This design was run with a modified .lib file in place of the original IHP SG13G2 PDK's. Gate delays, capacitances and power were changed (see the excerpt below), so these are not the results of the original IHP SG13G2. The PDK's .lef, .gds and wire RC files are unchanged.

`config.mk`:
```
export PLATFORM = ihp-sg13g2
export DESIGN_NAME = bus_arbiter
export DESIGN_NICKNAME = d
export VERILOG_FILES = /design/src/rtl/bus_arbiter.sv
export SDC_FILE = /design/constraint.sdc
export NUM_CORES = 1
export LEC_CHECK = 0
export ABC_AREA = 1
export BUFFER_PORTS_ARGS = -buffer_cell sg13g2_buf_1
export CORE_MARGIN = 22
export CORE_UTILIZATION = 32
export CTS_BUF_LIST = sg13g2_buf_4 sg13g2_buf_8
export DETAILED_ROUTE_END_ITERATION = 8
export GPL_TIMING_DRIVEN = 0
export LIB_FILES = /design/modified/sg13g2_stdcell_typ_1p20V_25C.lib
export PLACE_DENSITY = 0.62
export SYNTH_ARGS = -nofsm -noshare
export SYNTH_HDL_FRONTEND = slang
export SYNTH_SLANG_ARGS = --single-unit
```
`constraint.sdc`:
```
create_clock -name clk -period 4.8 [get_ports clk]
set_input_delay 0.96 -clock clk [delete_from_list [all_inputs] [get_ports clk]]
set_output_delay 0.96 -clock clk [all_outputs]
set_load 0.005 [all_outputs]
```
`src/rtl/bus_arbiter.sv`:
```
// Single-port memory arbiter for the ToruMIPS core: one external bus shared by
// instruction fetch and MEM-stage data access, with wait-state timeout and stall vector.
module bus_arbiter #(
    parameter int ADDR_W   = 32,
    parameter int DATA_W   = 32,
    parameter int MAX_WAIT = 16
) (
    input  logic              clk,
    input  logic              rst,

    input  logic              if_req_i,
    input  logic [ADDR_W-1:0] if_addr_i,
    output logic [DATA_W-1:0] if_data_o,
    output logic              if_ack_o,

    input  logic              mem_req_i,
    input  logic              mem_we_i,
    input  logic [3:0]        mem_sel_i,
    input  logic [ADDR_W-1:0] mem_addr_i,
    input  logic [DATA_W-1:0] mem_wdata_i,
    output logic [DATA_W-1:0] mem_rdata_o,
    output logic              mem_ack_o,

    output logic              bus_cyc_o,
    output logic              bus_we_o,
    output logic [3:0]        bus_sel_o,
    output logic [ADDR_W-1:0] bus_addr_o,
    output logic [DATA_W-1:0] bus_wdata_o,
    input  logic [DATA_W-1:0] bus_rdata_i,
    input  logic              bus_ack_i,

    output logic [5:0]        stall_o,
    output logic              err_o
);

    typedef enum logic [1:0] {
        IDLE,
        IF_ACC,
        MEM_ACC
    } state_t;

    localparam logic [7:0] WAIT_LIMIT = 8'(MAX_WAIT);

    localparam logic [5:0] STALL_NONE  = 6'b000000;
    localparam logic [5:0] STALL_FETCH = 6'b000111;
    localparam logic [5:0] STALL_DATA  = 6'b011111;

    state_t     state;
    logic [7:0] wait_cnt;
    logic       mem_go;
    logic       if_go;
    logic       timeout;

    // A requester whose ack is on the outputs this cycle is not eligible, so a
    // request still held high through its ack cycle is not issued a second time.
    assign mem_go = mem_req_i && !mem_ack_o;
    assign if_go  = if_req_i  && !if_ack_o;

    // wait_cnt counts completed wait cycles; an ack arriving in the same cycle
    // the count has reached the limit still wins over the abort.
    assign timeout = !bus_ack_i && (wait_cnt == WAIT_LIMIT);

    always_ff @(posedge clk or posedge rst) begin
        if (rst) begin
            state       <= IDLE;
            wait_cnt    <= '0;
            if_data_o   <= '0;
            if_ack_o    <= 1'b0;
            mem_rdata_o <= '0;
            mem_ack_o   <= 1'b0;
            bus_cyc_o   <= 1'b0;
            bus_we_o    <= 1'b0;
            bus_sel_o   <= '0;
            bus_addr_o  <= '0;
            bus_wdata_o <= '0;
            err_o       <= 1'b0;
        end else begin
            // NOTE: registered state uses non-blocking assignments so every
            // branch below sees the pre-edge values of the outputs it tests.
            if_ack_o    <= 1'b0;
            mem_ack_o   <= 1'b0;
            err_o       <= 1'b0;
            if_data_o   <= '0;
            mem_rdata_o <= '0;

            case (state)
                IDLE: begin
                    wait_cnt <= '0;
                    if (mem_go) begin
                        bus_cyc_o   <= 1'b1;
                        bus_we_o    <= mem_we_i;
                        bus_sel_o   <= mem_sel_i;
                        bus_addr_o  <= mem_addr_i;
                        bus_wdata_o <= mem_wdata_i;
                        state       <= MEM_ACC;
                    end else if (if_go) begin
                        bus_cyc_o  <= 1'b1;
                        bus_we_o   <= 1'b0;
                        bus_sel_o  <= 4'b1111;
                        bus_addr_o <= if_addr_i;
                        state      <= IF_ACC;
                    end
                end

                IF_ACC, MEM_ACC: begin
                    if (bus_ack_i || timeout) begin
                        bus_cyc_o <= 1'b0;
                        bus_we_o  <= 1'b0;
                        bus_sel_o <= '0;
                        err_o     <= !bus_ack_i;
                        state     <= IDLE;
                        if (state == MEM_ACC) begin
                            mem_ack_o   <= 1'b1;
                            mem_rdata_o <= bus_ack_i ? bus_rdata_i : '0;
                        end else begin
                            if_ack_o  <= 1'b1;
                            if_data_o <= bus_ack_i ? bus_rdata_i : '0;
                        end
                    end else begin
                        wait_cnt <= wait_cnt + 8'd1;
                    end
                end

                default: state <= IDLE;
            endcase
        end
    end

    // A pending data access also freezes the fetch-side stages.
    always_comb begin
        // NOTE: the default assignment first keeps this block free of latches.
        stall_o = STALL_NONE;
        if (!rst) begin
            if (mem_go) begin
                stall_o = STALL_DATA;
            end else if (if_go) begin
                stall_o = STALL_FETCH;
            end
        end
    end

endmodule

```
`ihp-sg13g2_excerpts/config.mk`:
```
# Some lines of ihp-sg13g2/config.mk
# A value set with ?= is a default, which the design's own settings replace.
export DONT_USE_CELLS += \
sg13g2_lgcp_1 \
sg13g2_sighold \
sg13g2_slgcp_1 \
sg13g2_dfrbp_2
export IO_PLACER_V ?= Metal2
export IO_PLACER_H ?= Metal3
export MIN_ROUTING_LAYER    ?= Metal2
export MAX_ROUTING_LAYER    ?= Metal5
```
`ihp-sg13g2_excerpts/tech.lef`:
```
# Some lines of ihp-sg13g2/lef/sg13g2_tech.lef
LAYER Metal1
  TYPE ROUTING ;
  DIRECTION HORIZONTAL ;
  PITCH 0.42 ;
  WIDTH 0.16 ;
END Metal1
LAYER Metal2
  TYPE ROUTING ;
  DIRECTION VERTICAL ;
  PITCH 0.48 ;
  WIDTH 0.20 ;
END Metal2
LAYER Metal3
  TYPE ROUTING ;
  DIRECTION HORIZONTAL ;
  PITCH 0.42 ;
  WIDTH 0.20 ;
END Metal3
LAYER Metal4
  TYPE ROUTING ;
  DIRECTION VERTICAL ;
  PITCH 0.48 ;
  WIDTH 0.20 ;
END Metal4
LAYER Metal5
  TYPE ROUTING ;
  DIRECTION HORIZONTAL ;
  PITCH 0.42 ;
  WIDTH 0.20 ;
END Metal5
# Some lines of ihp-sg13g2/lef/sg13g2_stdcell.lef
SITE CoreSite
  CLASS CORE ;
  SIZE 0.48 BY 3.78 ;
END CoreSite
```
`ihp-sg13g2_excerpts/setRC.tcl`:
```
# Some lines of ihp-sg13g2/setRC.tcl
# kohm/um and pF/um, for estimates until the routed wires are extracted.
set_layer_rc -layer Metal2 -resistance 2.53519E-03 -capacitance 1.69121E-04
set_layer_rc -layer Metal3 -resistance 1.54329E-03 -capacitance 1.82832E-04
set_layer_rc -layer Metal4 -resistance 6.31424E-04 -capacitance 1.66454E-04
set_layer_rc -layer Metal5 -resistance 6.84051E-04 -capacitance 8.57431E-05
set_wire_rc -signal -resistance 2.07259E-03 -capacitance 1.73072E-04
set_wire_rc -clock -resistance 2.48603E-03 -capacitance 1.44812E-04
```
`ihp-sg13g2_excerpts/modified/cells.lib`:
```
/* modified .lib (not the original values) */
/* Excerpt of the modified library that the flow read. Cells: for some kinds of gate, the type with
   the most total area after synthesis of run 1. It also covers part of the worst setup path after
   layout of run 1. Delay tables are given for some arcs of that path, cut to the rows and columns
   near its slews and loads. The other tables are samples, cut to their first index points. Other
   cells, attributes and tables are omitted. */
/* /design/modified/sg13g2_stdcell_typ_1p20V_25C.lib (modified) */
library (sg13g2_stdcell_typ_1p20V_25C) {
  delay_model : table_lookup;
  capacitive_load_unit (1,pf);
  leakage_power_unit : "1pW";
  time_unit : "1ns";
  voltage_unit : "1V";
  nom_voltage : 1.2;
  power_lut_template (POWER_7x7ds1) {
    variable_1 : input_transition_time;
    variable_2 : total_output_net_capacitance;
  }
  lu_table_template (TIMING_DELAY_7x7ds1) {
    variable_1 : input_net_transition;
    variable_2 : total_output_net_capacitance;
  }
  power_lut_template (passive_POWER_7x1ds1) {
    variable_1 : input_transition_time;
  }
  cell (sg13g2_a21oi_1) {
    area : 9.072;
    cell_leakage_power : 322.825;
    pin (Y) {
      direction : "output";
      function : "!((A1*A2)+B1)";
      timing () {
        related_pin : "A1";
        timing_sense : negative_unate;
        timing_type : combinational;
        cell_rise (TIMING_DELAY_7x7ds1) {
          index_1 ("0.0186, 0.0966, 0.174");
          index_2 ("0.001, 0.0234");
          values ( \
            "0.0408119, 0.155472", \
            "0.0632036, 0.183711", \
            "0.0754608, 0.207453" \
          );
        }
      }
      internal_power () {
        related_pin : "B1";
        rise_power (POWER_7x7ds1) {
          index_1 ("0.0186, 0.0966");
          index_2 ("0.001, 0.0234");
          values ( \
            "0.00158744, 0.00190417", \
            "0.00154536, 0.00172801" \
          );
        }
      }
    }
    pin (A1) {
      direction : "input";
      capacitance : 0.00289336;
    }
    pin (A2) {
      direction : "input";
      capacitance : 0.00292751;
    }
    pin (B1) {
      direction : "input";
      capacitance : 0.00276316;
    }
  }
  cell (sg13g2_buf_1) {
    area : 7.2576;
    pin (X) {
      direction : "output";
      function : "A";
      timing () {
        related_pin : "A";
        timing_sense : positive_unate;
        timing_type : combinational;
        cell_rise (TIMING_DELAY_7x7ds1) {
          index_1 ("0.0186, 0.0966, 0.174");
          index_2 ("0.001, 0.0234");
          values ( \
            "0.0283295, 0.0657295", \
            "0.0472954, 0.08506", \
            "0.0591592, 0.097344" \
          );
        }
      }
    }
    pin (A) {
      direction : "input";
      capacitance : 0.00248973;
    }
  }
  cell (sg13g2_buf_8) {
    area : 23.5872;
    cell_leakage_power : 1039.04;
    pin (X) {
      direction : "output";
      function : "A";
    }
    pin (A) {
      direction : "input";
      capacitance : 0.00942236;
    }
  }
  cell (sg13g2_dfrbpq_1) {
    area : 48.9888;
    cell_leakage_power : 719.828;
    pin (Q) {
      direction : "output";
      function : "IQ";
      timing () {
        related_pin : "CLK";
        timing_sense : non_unate;
        timing_type : rising_edge;
        cell_rise (TIMING_DELAY_7x7ds1) {
          index_1 ("0.0186, 0.0966");
          index_2 ("0.001, 0.0234");
          values ( \
            "0.151623, 0.214909", \
            "0.188067, 0.251911" \
          );
        }
      }
    }
    pin (CLK) {
      direction : "input";
      capacitance : 0.00362828;
      internal_power () {
        rise_power (passive_POWER_7x1ds1) {
          index_1 ("0.0186, 0.0966");
          values ( \
            "0.00817463, 0.00788877" \
          );
        }
      }
    }
    pin (D) {
      direction : "input";
      capacitance : 0.0018597;
    }
    pin (RESET_B) {
      direction : "input";
      capacitance : 0.00666352;
    }
    ff (IQ,IQN) {
      clear : "RESET_B'";
      clocked_on : "CLK";
      next_state : "D";
    }
  }
  cell (sg13g2_inv_1) {
    area : 5.4432;
    cell_leakage_power : 122.856;
    pin (Y) {
      direction : "output";
      function : "!(A)";
      timing () {
        related_pin : "A";
        timing_sense : negative_unate;
        timing_type : combinational;
        cell_fall (TIMING_DELAY_7x7ds1) {
          index_1 ("0.0186, 0.0966");
          index_2 ("0.001, 0.0234, 0.039");
          values ( \
            "0.019685, 0.0714267, 0.105542", \
            "0.0392874, 0.116671, 0.153927" \
          );
        }
      }
    }
    pin (A) {
      direction : "input";
      capacitance : 0.00412913;
    }
  }
  cell (sg13g2_mux2_1) {
    area : 18.144;
    cell_leakage_power : 645.408;
    pin (X) {
      direction : "output";
      function : "(!S*A0)+(S*A1)";
      timing () {
        related_pin : "A0";
        timing_sense : positive_unate;
        timing_type : combinational;
        cell_rise (TIMING_DELAY_7x7ds1) {
          index_1 ("0.0186, 0.0966, 0.174");
          index_2 ("0.001, 0.0234");
          values ( \
            "0.049768, 0.0942547", \
            "0.0721395, 0.116836", \
            "0.0873632, 0.132622" \
          );
        }
      }
    }
    pin (A0) {
      direction : "input";
      capacitance : 0.00344788;
    }
    pin (A1) {
      direction : "input";
      capacitance : 0.00357692;
    }
    pin (S) {
      direction : "input";
      capacitance : 0.00626238;
    }
  }
  cell (sg13g2_nand2_1) {
    area : 7.2576;
    cell_leakage_power : 132.43;
    pin (Y) {
      direction : "output";
      function : "!(A*B)";
      timing () {
        related_pin : "A";
        timing_sense : negative_unate;
        timing_type : combinational;
        cell_rise (TIMING_DELAY_7x7ds1) {
          index_1 ("0.0186, 0.0966");
          index_2 ("0.001, 0.0234, 0.039");
          values ( \
            "0.0165841, 0.063408, 0.0949701", \
            "0.0319051, 0.0945445, 0.127232" \
          );
        }
      }
    }
    pin (A) {
      direction : "input";
      capacitance : 0.00323224;
    }
    pin (B) {
      direction : "input";
      capacitance : 0.00333549;
    }
  }
  cell (sg13g2_nor2_1) {
    area : 7.2576;
    pin (Y) {
      direction : "output";
      function : "!(A+B)";
      timing () {
        related_pin : "B";
        timing_sense : negative_unate;
        timing_type : combinational;
        cell_rise (TIMING_DELAY_7x7ds1) {
          index_1 ("0.0186, 0.0966, 0.174");
          index_2 ("0.001, 0.0234");
          values ( \
            "0.0198485, 0.094015", \
            "0.0326582, 0.113785", \
            "0.0395776, 0.132411" \
          );
        }
      }
    }
    pin (A) {
      direction : "input";
      capacitance : 0.00307109;
    }
    pin (B) {
      direction : "input";
      capacitance : 0.00294825;
    }
  }
  cell (sg13g2_nor2b_2) {
    area : 12.7008;
    pin (Y) {
      direction : "output";
      function : "!(A+!B_N)";
      timing () {
        related_pin : "B_N";
        timing_sense : positive_unate;
        timing_type : combinational;
        cell_rise (TIMING_DELAY_7x7ds1) {
          index_1 ("0.0186, 0.0966");
          index_2 ("0.001, 0.0468");
          values ( \
            "0.0439921, 0.11983", \
            "0.065287, 0.141191" \
          );
        }
      }
    }
    pin (A) {
      direction : "input";
      capacitance : 0.00572837;
    }
    pin (B_N) {
      direction : "input";
      capacitance : 0.00270727;
    }
  }
  cell (sg13g2_nor3_1) {
    area : 9.072;
    cell_leakage_power : 133.118;
    pin (Y) {
      direction : "output";
      function : "!(A+B+C)";
      internal_power () {
        related_pin : "C";
        rise_power (POWER_7x7ds1) {
          index_1 ("0.0186, 0.0966, 0.174");
          index_2 ("0.001, 0.0234");
          values ( \
            "0.0026707, 0.00296447", \
            "0.00254933, 0.00277159", \
            "0.00265521, 0.00272146" \
          );
        }
      }
    }
    pin (A) {
      direction : "input";
      capacitance : 0.00304109;
    }
    pin (B) {
      direction : "input";
      capacitance : 0.00305248;
    }
    pin (C) {
      direction : "input";
      capacitance : 0.00292775;
    }
  }
  cell (sg13g2_tielo) {
    area : 7.2576;
    cell_leakage_power : 87.3505;
    pin (L_LO) {
      direction : "output";
      function : "0";
    }
  }
}
```
Results with the modified .lib:
# Use of the excerpt's cells after synthesis of run 1
[synth_cells_by_type] cell_type="dfrbpq_1" n=147 area_um2=7201.4
[synth_cells_by_type] cell_type="nor3_1" n=73 area_um2=662.3
[synth_cells_by_type] cell_type="a21oi_1" n=68 area_um2=616.9
[synth_cells_by_type] cell_type="mux2_1" n=32 area_um2=580.6
[synth_cells_by_type] cell_type="nor2_1" n=50 area_um2=362.9
[synth_cells_by_type] cell_type="nand2_1" n=37 area_um2=268.5
[synth_cells_by_type] cell_type="inv_1" n=47 area_um2=255.8
[synth_cells_by_type] cell_type="buf_8" n=7 area_um2=165.1
[synth_cells_by_type] cell_type="buf_1" n=11 area_um2=79.8
[synth_cells_by_type] cell_type="nor2b_2" n=1 area_um2=12.7
[synth_cells_by_type] cell_type="tielo" n=1 area_um2=7.3
[synth_cells_by_type] cell_type="types not in the excerpt (9)" n=77 area_um2=772.9
[synth_cells_by_type] cell_type="all cells" n=551 area_um2=10986.2

# Slew, load and delay along the final worst setup path of run 1
# With extracted wires. A load is pins plus wire; the timer also models wire resistance, so a delay can differ from the table's value at that load.
[layout_path_start] path_type="in2out" port_arrival_ns=0.9600
[layout_arcs] cell_type="buf_1" arc="A->X" edges="rise->rise" wire_delay_in_ns=0.0002 input_slew_ns=0.0004 fanout=1 output_load_pF=0.0044 cell_delay_ns=0.0296 t_out_ns=0.9897
[layout_arcs] cell_type="nor2b_2" arc="B_N->Y" edges="rise->rise" wire_delay_in_ns=0.0000 input_slew_ns=0.0152 fanout=4 output_load_pF=0.0241 cell_delay_ns=0.0810 t_out_ns=1.0708
[layout_arcs] cell_type="inv_1" arc="A->Y" edges="rise->fall" wire_delay_in_ns=0.0005 input_slew_ns=0.0645 fanout=2 output_load_pF=0.0206 cell_delay_ns=0.0894 t_out_ns=1.1607
[layout_arcs] cell_type="nor2_1" arc="B->Y" edges="fall->rise" wire_delay_in_ns=0.0003 input_slew_ns=0.0778 fanout=2 output_load_pF=0.0075 cell_delay_ns=0.0526 t_out_ns=1.2135
[layout_arcs] cell_type="buf_1" arc="A->X" edges="rise->rise" wire_delay_in_ns=0.0001 input_slew_ns=0.0481 fanout=1 output_load_pF=0.0030 cell_delay_ns=0.0388 t_out_ns=1.2524
[layout_arcs] cell_type="buf_1" arc="A->X" edges="rise->rise" wire_delay_in_ns=0.0000 input_slew_ns=0.0133 fanout=1 output_load_pF=0.0085 cell_delay_ns=0.0396 t_out_ns=1.2920
[layout_path_end] arrival_ns=1.2921 t_required_ns=3.8400 slack_ns=2.5479

Results with the modified .lib:
==> results of run 1 <==
cell type report:
| cell class | count | share of cell area [%] |
|---|---|---|
| Timing Repair Buffer | 336 | 16.6 |
| Inverter | 48 | 1.80 |
| Buffer | 35 | 2.87 |
| Clock buffer | 49 | 7.89 |
| Clock inverter | 13 | 0.483 |
| Sequential cell | 147 | 49.2 |
| Multi-Input combinational cell | 320 | 21.1 |
| Tie cell | 1 | 0.0495 |
metal layers:
metal	GRT usage (%)	up-vias	part of all wire, %
Metal4	0	0	0.16
Metal2	17.4	2329	50
Metal1	-	2704	-
Metal5	0	-	0
Metal3	13.4	23	50
path summary, 6_finish.rpt:
| check | startpoint | to | slack, ps | cells after the start |
|---|---|---|---|---|
| worst max register to register | state[1]$_DFFE_PP0P_ | bus_wdata_o[15]$_DFFE_PP0P_ | 3800 | 8 |
| min in group asynchronous | rst | mem_ack_o$_DFF_PP0_ | 1110 | 3 |
| worst min-delay path | bus_addr_o[12]$_DFFE_PP0P_ | bus_addr_o[12]$_DFFE_PP0P_ | 260 | 2 |
| worst min register to register | bus_addr_o[12]$_DFFE_PP0P_ | bus_addr_o[12]$_DFFE_PP0P_ | 260 | 2 |
| max in group asynchronous | rst | if_data_o[25]$_DFF_PP0_ | 3140 | 7 |
| worst max-delay path | mem_req_i | stall_o[4] | 2550 | 6 |
per-stage QoR:
| stage | std cells | worst slack [ps] | setup TNS [ps] | util [%] | power [mW] |
|---|---|---|---|---|---|
| detailed placement | 887 | 2550 | 0 | 40.0 | 2.59 |
| global route | 949 | 2520 | 0 | 43.7 | 3.69 |
| floorplan | 551 | 420 | 0 | - | 2.19 |
| global placement | 830 | -690 | -88470 | 38.8 | 2.55 |
| CTS | 949 | 2550 | 0 | 43.7 | 3.51 |
| finish | 949 | 2550 | 0 | 43.7 | 3.48 |
worst reg2reg max path: stages (launching register included):
cell      delay [ps]
dfrbpq_1         190
nor2_2            50
inv_1             90
nor2_2            60
buf_8             50
buf_1            120
buf_8             70
buf_1            130
mux2_1           130
sequential cells by signal, indices dropped and copies added, names as in the netlist:
| register | count |
|---|---|
| mem_rdata_o | 32 |
| bus_sel_o | 4 |
| err_o | 1 |
| if_ack_o | 1 |
| mem_ack_o | 1 |
| wait_cnt | 8 |
| bus_we_o | 1 |
| bus_cyc_o | 1 |
| bus_wdata_o | 32 |
| if_data_o | 32 |
| bus_addr_o | 32 |
| state | 2 |
logic make-up (layout without fill, tap and decap cells):
kind of cell	Yosys count	after routing	share of synthesized area (%)
flip-flops	147	147	65.5
AND/OR/NAND/NOR	218	218	17.0
buffers and inverters	83	481	6.23
other	1	1	0.0661
multiplexers	32	32	5.28
AO/OA/AOI/OAI	70	70	5.85
cells in the final DEF (no fill, tap or decap), types with 2 or more instances in the layout:
cell type and instances:
buf_2 13, nand2_1 37, nor3_1 73, mux2_1 32, nor2_1 50, a21oi_1 68, nor2b_1 39, inv_1 60
dfrbpq_1 147, buf_4 4, a21o_1 2, nor2_2 13, buf_8 56, buf_1 347, nor3_2 3
power breakdown:
group	switching, mW	total, mW	internal (mW)
Combinational	0.540	0.842	0.302
Sequential	0.113	1.73	1.62
Clock	0.448	0.907	0.458
==> run_results.csv, run 1 <==
group,metric,value,unit
run_status,status,"complete, but fails checks",
run_status,violations,"max-fanout violations",
detailed_routing,drt_iter0_markers,214,
yosys,synth_cell_types,20,
floorplan,die_area,52600,um2
hold_path,hold_class,"flip-flop to flip-flop",
yosys,yosysWarningCount,1,
detailed_routing,drc_errors,0,
detailed_routing,metal2_length,14.9,mm
final_layout,layout-drive-gt1-share,9.69,%
floorplan,tapCellCount,0,
floorplan,die_y,229,um
cts,cts.sink_count,147,
cts,cts_buffers,49,
critical_path,cp_slowest_cell,"inv_1",
critical_path,start_kind,"primary input",
detailed_routing,routedWlPerCell,31.7,um
critical_path,crit_top_cell,"buf_1",
sta,post-route-min-period,2250,ps
final_layout,syn_to_final_growth,33.4,%
critical_path,critPathRequiredTime,3840,ps
yosys,yosys-top-cells-count,"147 x dfrbpq_1, 73 x nor3_1, 68 x a21oi_1",
critical_path,timing_worst_setup_path_type,"primary input to output port",
placement,gp_congestion,0.605,
pwr,p_per_area,237,nW/um2
cts,cts-root-buf,"buf_8",
yosys,synthesis.area,11000,um2
sta,drv_fanout,1,
detailed_routing,metal4_length,49,um
critical_path,endpoint_kind,"output port",
cts,cts_tree,"done",
cts,insertion_delay,160,ps
yosys,synthCells,551,
sta,rsz0062_at_grt,"no",
sta,final_max_slew_viol_count,0,
sta,fmax,0.444,GHz
yosys,syn_area_per_cell,19.9,um2
detailed_routing,wirelength,30.1,mm
final_layout,diodes,0,
critical_path,cp_top_family,"buffers and inverters",
critical_path,worstPathMaxFanout,4,
placement,io_buffers,279,
sta,hold_slack,255,ps
sta,hold_viol_final,0,
detailed_routing,wl_metal3,15.1,mm
floorplan,initial_core_util,32.8,%
yosys,yosysMostFrequentCell,"dfrbpq_1",
sta,relSlewSlack,93.1,%
global_route,antenna_found_initial,0,
cts,ctsHoldBuffers,0,
critical_path,cp_cell_sequence,"buf_1 > nor2b_2 > inv_1 > nor2_1 > buf_1 > buf_1",
cts,cts_max_path_buffers,3,
yosys,ys_dominant_reg_cell,"dfrbpq_1",
critical_path,crit_arrival,1290,ps
placement,dp_hpwl,24.7,mm
final_layout,register_area,7200,um2
floorplan,num_rows,48,
detailed_routing,viasPerCell,5.33,
global_route,grt_pass1_wl,43.7,mm
yosys,synth_area_leaders,"dfrbpq_1 66%, nor3_1 6.0%, a21oi_1 5.6%",
yosys,synthesis.nets,689,
sta,tightest_slew,172,ps
detailed_routing,dr.pass1.iters,4,
floorplan,dieWidth,229,um
detailed_routing,final_antenna_net_count,0,
critical_path,path_buf_inv,4,
yosys,yosys.area.top_type,"dfrbpq_1",
detailed_routing,vias,5056,
cts,postCtsSetupBuffers,0,
global_route,grt_overflow,0,
sta,clock_skew,2.82,ps
final_layout,design_area,14700,um2
final_layout,fin_nets,1076,
sta,setup_viol,0,
flow_run,cap_violations,0,
cts,htreeDepth,5,
global_route,grt_pass1_vias,5652,
pwr,p_leak,1920,nW
floorplan,core_area,33500,um2
critical_path,cpPeakStageDelay,90,ps
floorplan,ios,281,
pwr,vdd_drop_max,2450,uV
cts,clk_pin_slew,20,ps
placement,dpl-instance-area,13400,um2
sta,finalCritPeriodShare,46.9,%
global_route,grtUsageTotal,7.62,%
final_layout,multi_input_area,3090,um2
global_route,grt_max_degree,17,
yosys,synth_seq_cells,147,
yosys,netlist.area_leader.share,65.5,%
final_layout,fillers,2028,
cts,ctsResizeCount,0,
yosys,seq_area_frac_synth,65.5,%
Note: power is estimated with default switching activity, not from simulation.
==> run 2: changes to the inputs <==
clock period = 2.1 ns   (was 4.8 ns; I/O delays follow)
Results with the modified .lib:
==> run 2 against run 1 <==
Compared with the run above: the run still ends with max-fanout violations unresolved; first-iteration DRC count is 11% lower; register-to-register slack worse by 2700 ps; global-route usage about the same; clock power increased by 130%; count of clock-buffer cells in the layout is the same; cell count grew 0.11%; combinational power is 130% higher; core utilization barely moved; critical path depth unchanged; sequential power grew 130%; critical endpoint unchanged; highest routed layer unchanged.
==> run_results.csv, run 2 (synthesis results as in run 1) <==
group,metric,value,unit
cts,insertion_delay,160,ps
detailed_routing,vias,5093,
critical_path,worstPathMaxFanout,4,
final_layout,fin_cells,950,
pwr,vdd_drop_max,6620,uV
sta,post-route-min-period,1170,ps
cts,htreeDepth,5,
detailed_routing,drt_iter0_markers,191,
sta,setup_tns,0,ps
final_layout,fillers,2033,
critical_path,crit_arrival,750,ps
detailed_routing,dr.pass1.iters,6,
global_route,grt_pass1_wl,43.1,mm
final_layout,layout-drive-gt1-share,9.79,%
global_route,grt_overflow,0,
sta,finalCritPeriodShare,55.7,%
sta,tightest_slew,180,ps
floorplan,num_rows,48,
final_layout,diodes,0,
critical_path,r2r.worst_path.cells,8,
critical_path,endpoint_kind,"output port",
hold_path,hold_class,"flip-flop to flip-flop",
critical_path,timing_worst_setup_path_type,"primary input to output port",
final_layout,register_area,7200,um2
floorplan,initial_core_util,32.8,%
sta,hold_viol_final,0,
global_route,grtUsageTotal,7.58,%
placement,place_inst,888,
sta,clock_skew,3.38,ps
run_status,status,"complete, but fails checks",
detailed_routing,routedWlPerCell,31.8,um
final_layout,design_area,14700,um2
placement,io_buffers,279,
global_route,grt_max_degree,17,
floorplan,ios,281,
cts,cts_tree,"done",
cts,ctsHoldBuffers,0,
sta,relSlewSlack,92.8,%
detailed_routing,viasPerCell,5.36,
cts,ctsResizeCount,0,
placement,dp_hpwl,24.7,mm
sta,setup_viol,0,
detailed_routing,wirelength,30.2,mm
sta,rsz0062_at_grt,"no",
cts,cts_buffers,49,
cts,cts-root-buf,"buf_8",
final_layout,multi_input_area,3090,um2
sta,fmax,0.855,GHz
critical_path,start_kind,"primary input",
pwr,p_leak,1910,nW
sta,final_max_slew_viol_count,0,
cts,clk_pin_slew,10,ps
detailed_routing,final_antenna_net_count,0,
global_route,grt_pass1_vias,5567,
floorplan,die_area,52600,um2
placement,gp_congestion,0.604,
floorplan,die_y,229,um
run_status,violations,"max-fanout violations",
placement,preCtsSetupSlack,770,ps
critical_path,critPathRequiredTime,1680,ps
floorplan,dieWidth,229,um
final_layout,mostFrequentLayoutCell,"buf_1",
final_layout,layout_common_cells,"348 x buf_1, 147 x dfrbpq_1, 73 x nor3_1, 68 x a21oi_1, 59 x inv_1",
flow_run,cap_violations,0,
cts,postCtsSetupBuffers,0,
global_route,antenna_found_initial,0,
cts,cts_max_path_buffers,3,
sta,drv_fanout,1,
floorplan,tapCellCount,0,
cts,cts.sink_count,147,
final_layout,syn_to_final_growth,33.5,%
sta,setup_slack,931,ps
final_layout,fin_nets,1077,
hold_path,whs_path_depth,2,
floorplan,core_area,33500,um2
detailed_routing,drc_errors,0,
pwr,p_total,7.95,mW
pwr,p_per_area,542,nW/um2
placement,dpl-instance-area,13400,um2
run 2: cell count changes in the layout (fill, tap and decap cells not counted), sizes merged:
cell,before,now
buf,420,421
run 2: per-stage QoR:
stage	utilization, %	hold slack [ps]
2_1_floorplan	-	247
6_report	43.7	253
3_3_place_gp	38.8	248
4_1_cts	43.7	256
5_1_grt	43.7	263
3_5_place_dp	40.1	250
run 2: path summary, 6_finish.rpt:
check	start	to	slack (ps)
max in group asynchronous	rst	bus_addr_o[5]$_DFFE_PP0P_	1040
hold / removal	bus_addr_o[1]$_DFFE_PP0P_	bus_addr_o[1]$_DFFE_PP0P_	250
setup reg to reg	state[1]$_DFFE_PP0P_	bus_wdata_o[5]$_DFFE_PP0P_	1100
min in group asynchronous	rst	mem_rdata_o[13]$_DFF_PP0_	630
hold reg to reg	bus_addr_o[1]$_DFFE_PP0P_	bus_addr_o[1]$_DFFE_PP0P_	250
setup / recovery	mem_req_i	stall_o[4]	930
run 2: final cells by class:
class                      instances  share of cell area (%)
sequential                       147                    49.1
tie                                1                  0.0495
buffer                            35                    2.87
multi-input combinational        320                    21.1
timing repair buffer             337                    16.7
clock buffer                      49                    7.88
inverter                          48                    1.83
clock inverter                    13                   0.483
run 2: report_power, final:
part / internal [mW] / switching (mW)
clock: 1.05 / 1.03
sequential: 3.69 / 0.257
combinational: 0.690 / 1.23
run 2: worst max-delay path, stage by stage:
cell and delay, ps:
buf_1 30, nor2b_2 80, inv_1 90, nor2_1 50, buf_1 40, buf_1 40
run 2: routing by layer:
layer | GRT usage [%] | vias up | routed length, um
Metal5 | 0 | - | 0
Metal3 | 13.1 | 39 | 14800
Metal2 | 17.7 | 2344 | 15300
Metal1 | - | 2710 | -
Metal4 | 0 | 0 | 131
==> run 3: changes to the inputs <==
ABC_AREA = 0   (was 1)
PLACE_DENSITY = 0.63   (was 0.62)
clock period = 1.2 ns   (was 2.1 ns; I/O delays follow)
Results with the modified .lib:
==> run 3 against run 2 <==
Compared with the run above: the flow still finishes with violations (max-fanout violations); synthesized area is 2.6% lower; core utilization fell by 0.42 points; critical path type is now flip-flop to flip-flop; routed wire length decreased by 9.2%; count of clock-buffer cells in the layout unchanged; non-clock buffer count decreased by 10; register-to-register slack got worse by 990 ps.
==> run_results.csv, run 3 <==
group,metric,value,unit
run_status,status,"complete, but fails checks",
run_status,violations,"max-fanout violations",
critical_path,crit_arrival,1140,ps
global_route,antenna_found_initial,0,
detailed_routing,final_antenna_net_count,0,
yosys,synth_cell_types,24,
yosys,synth_seq_cells,147,
hold_path,hold_path_end,"mem_rdata_o[2]$_DFF_PP0_",
yosys,yosys-top-cells-count,"147 x dfrbpq_1, 96 x mux2_1, 71 x nor2_1",
critical_path,crit_top_cell,"buf_1",
critical_path,endpoint_kind,"flip-flop",
floorplan,die_area,51500,um2
floorplan,dieWidth,227,um
floorplan,initial_core_util,32.3,%
cts,clk_pin_slew,20,ps
placement,io_buffers,279,
global_route,grtUsageTotal,7.04,%
sta,finalCritPeriodShare,90.8,%
final_layout,layout_common_cells,"349 x buf_1, 147 x dfrbpq_1, 96 x mux2_1, 71 x nor2_1, 50 x buf_8",
detailed_routing,wl_metal3,13.3,mm
yosys,seq_area_frac_synth,67.3,%
detailed_routing,metal4_length,112,um
sta,setup_tns,0,ps
cts,cts_tree,"done",
detailed_routing,drt_iter0_markers,156,
sta,hold_viol_final,0,
yosys,syn_area_per_cell,23.3,um2
pwr,p_per_area,954,nW/um2
yosys,synthCells,460,
final_layout,fin_nets,978,
final_layout,diodes,0,
floorplan,num_rows,48,
final_layout,design_area,14300,um2
critical_path,reg2reg_from,"mem_ack_o$_DFF_PP0_",
cts,cts.sink_count,147,
yosys,synth_area_leaders,"dfrbpq_1 67%, mux2_1 16%, nor2_1 4.8%",
yosys,synthesis.nets,598,
final_layout,mostFrequentLayoutCell,"buf_1",
placement,gp_congestion,0.591,
sta,rsz0062_at_grt,"no",
critical_path,start_kind,"flip-flop",
final_layout,final_util,43.3,%
floorplan,ios,281,
critical_path,timing_worst_setup_path_type,"flip-flop to flip-flop",
critical_path,worstPathMaxFanout,8,
yosys,synthesis.area,10700,um2
sta,setup_viol,0,
yosys,yosysMostFrequentCell,"dfrbpq_1",
cts,insertion_delay,170,ps
detailed_routing,vias,4489,
sta,drv_fanout,1,
placement,place_inst,789,
pwr,p_leak,1920,nW
cts,cts_max_path_buffers,3,
critical_path,cp_slowest_cell,"dfrbpq_1",
flow_run,cap_violations,0,
yosys,netlist.area_leader.share,67.3,%
final_layout,layout-drive-gt1-share,7.76,%
final_layout,fin_cells,851,
critical_path,r2r.worst_path.cells,10,
detailed_routing,dr.pass1.iters,4,
placement,dpl-instance-area,13100,um2
cts,cts_buffers,49,
yosys,yosysWarningCount,1,
floorplan,core_area,33100,um2
hold_path,min_from,"bus_rdata_i[2]",
pwr,vdd_drop_max,16200,uV
global_route,grt_overflow,0,
sta,hold_slack,179,ps
critical_path,cpPeakStageDelay,180,ps
critical_path,ff2ff_setup_slack,110,ps
detailed_routing,wirelength,27.4,mm
yosys,ys_dominant_reg_cell,"dfrbpq_1",
critical_path,critPathRequiredTime,1250,ps
sta,clock_skew,8.81,ps
detailed_routing,metal2_length,14.1,mm
global_route,grt_pass1_vias,4856,
hold_path,whs_path_depth,3,
sta,relSlewSlack,91.0,%
critical_path,cp_cell_sequence,"nor2b_1 > buf_1 > buf_1 > o21ai_1 > buf_1 > buf_2 > buf_1 > buf_2 > buf_2 > mux2_1",
hold_path,hold_class,"primary input to flip-flop",
cts,ctsHoldBuffers,0,
sta,post-route-min-period,1090,ps
floorplan,die_y,227,um
placement,dp_hpwl,22.2,mm
sta,fmax,0.918,GHz
global_route,grt_pass1_wl,39.1,mm
detailed_routing,drc_errors,0,
yosys,yosys.area.top_type,"dfrbpq_1",
sta,final_max_slew_viol_count,0,
final_layout,syn_to_final_growth,34.0,%
detailed_routing,routedWlPerCell,32.3,um
detailed_routing,viasPerCell,5.27,
sta,tightest_slew,226,ps
cts,cts-root-buf,"buf_8",
floorplan,tapCellCount,0,
critical_path,timing.rr.end,"bus_addr_o[15]$_DFFE_PP0P_",
global_route,grt_max_degree,17,
cts,htreeDepth,5,
[run 3: cell count changes after synthesis, moves of 6 or more]
cell / delta
a21oi_1: -51
buf_1: +14
buf_2: -6
buf_8: -6
inv_1: -41
mux2_1: +64
nand2_1: +6
nor2_1: +21
nor2_2: -12
nor2b_1: -34
nor3_1: -69
o21ai_1: +13
[run 3: what timing repair did]
item,CTS,global route
setup buffers,0,0
setup endpoints to repair,0,40
resized for setup,0,5
hold endpoints to repair,0,0
[run 3: final cells by class]
cell class              count  area (um2)
tie cells                   1        7.26
flip-flops and latches    147        7200
plain buffers              33         269
clock inverters            13        70.8
inverters                   6        45.4
fillers                  1994       18800
repair buffers            329        2400
multi-input cells         273        3190
clock buffers              49        1160
[run 3: kinds of logic (layout without fill, tap and decap cells)]
kind of cell | Yosys count | count (layout) | synth area share, %
AOI/OAI and AO/OA | 31 | 31 | 2.68
xor gates and xnor gates | 1 | 1 | 0.136
buffers and inverters | 39 | 430 | 2.81
DFF | 147 | 147 | 67.3
muxes | 96 | 96 | 16.3
other | 1 | 1 | 0.0678
and+or+nand+nor | 145 | 145 | 10.7
[run 3: worst max-delay path by stage]
stage                                             to  cells past startpoint                start
after floorplan           bus_addr_o[10]$_DFFE_PP0P_                      7            mem_req_i
after global placement    bus_wdata_o[8]$_DFFE_PP0P_                      2                  rst
after detailed placement  bus_wdata_o[3]$_DFFE_PP0P_                     10            mem_req_i
after CTS                 bus_wdata_o[8]$_DFFE_PP0P_                      9  mem_ack_o$_DFF_PP0_
after global routing      bus_wdata_o[8]$_DFFE_PP0P_                      9  mem_ack_o$_DFF_PP0_
final                     bus_addr_o[15]$_DFFE_PP0P_                     10  mem_ack_o$_DFF_PP0_
[run 3: routing by layer]
metal   vias up  part of all wire (%)  GRT usage, %
Metal4        0                  0.41             0
Metal1     2422                     -             -
Metal5        -                     0             0
Metal3       28                    48          12.0
Metal2     2039                    51          16.6
[run 3: critical path, delay by kind of cell, from the launching register on]
kind	cells	cell delay [ps]
compound gates	1	110
buf+inv	7	540
flops	1	180
mux	1	120
simple gates	1	20
[run 3: metrics by stage]
stage	total power, mW	setup WS, ps
after floorplan	8.66	338
after global placement	9.98	61.4
after detailed placement	10.2	-89.4
after CTS	13.9	24.7
after global routing	14.5	1.28
final	13.7	110
[run 3: power by group]
part | switching, mW | internal (mW)
combinational | 1.81 | 1.36
clock | 1.79 | 1.83
sequential | 0.430 | 6.45
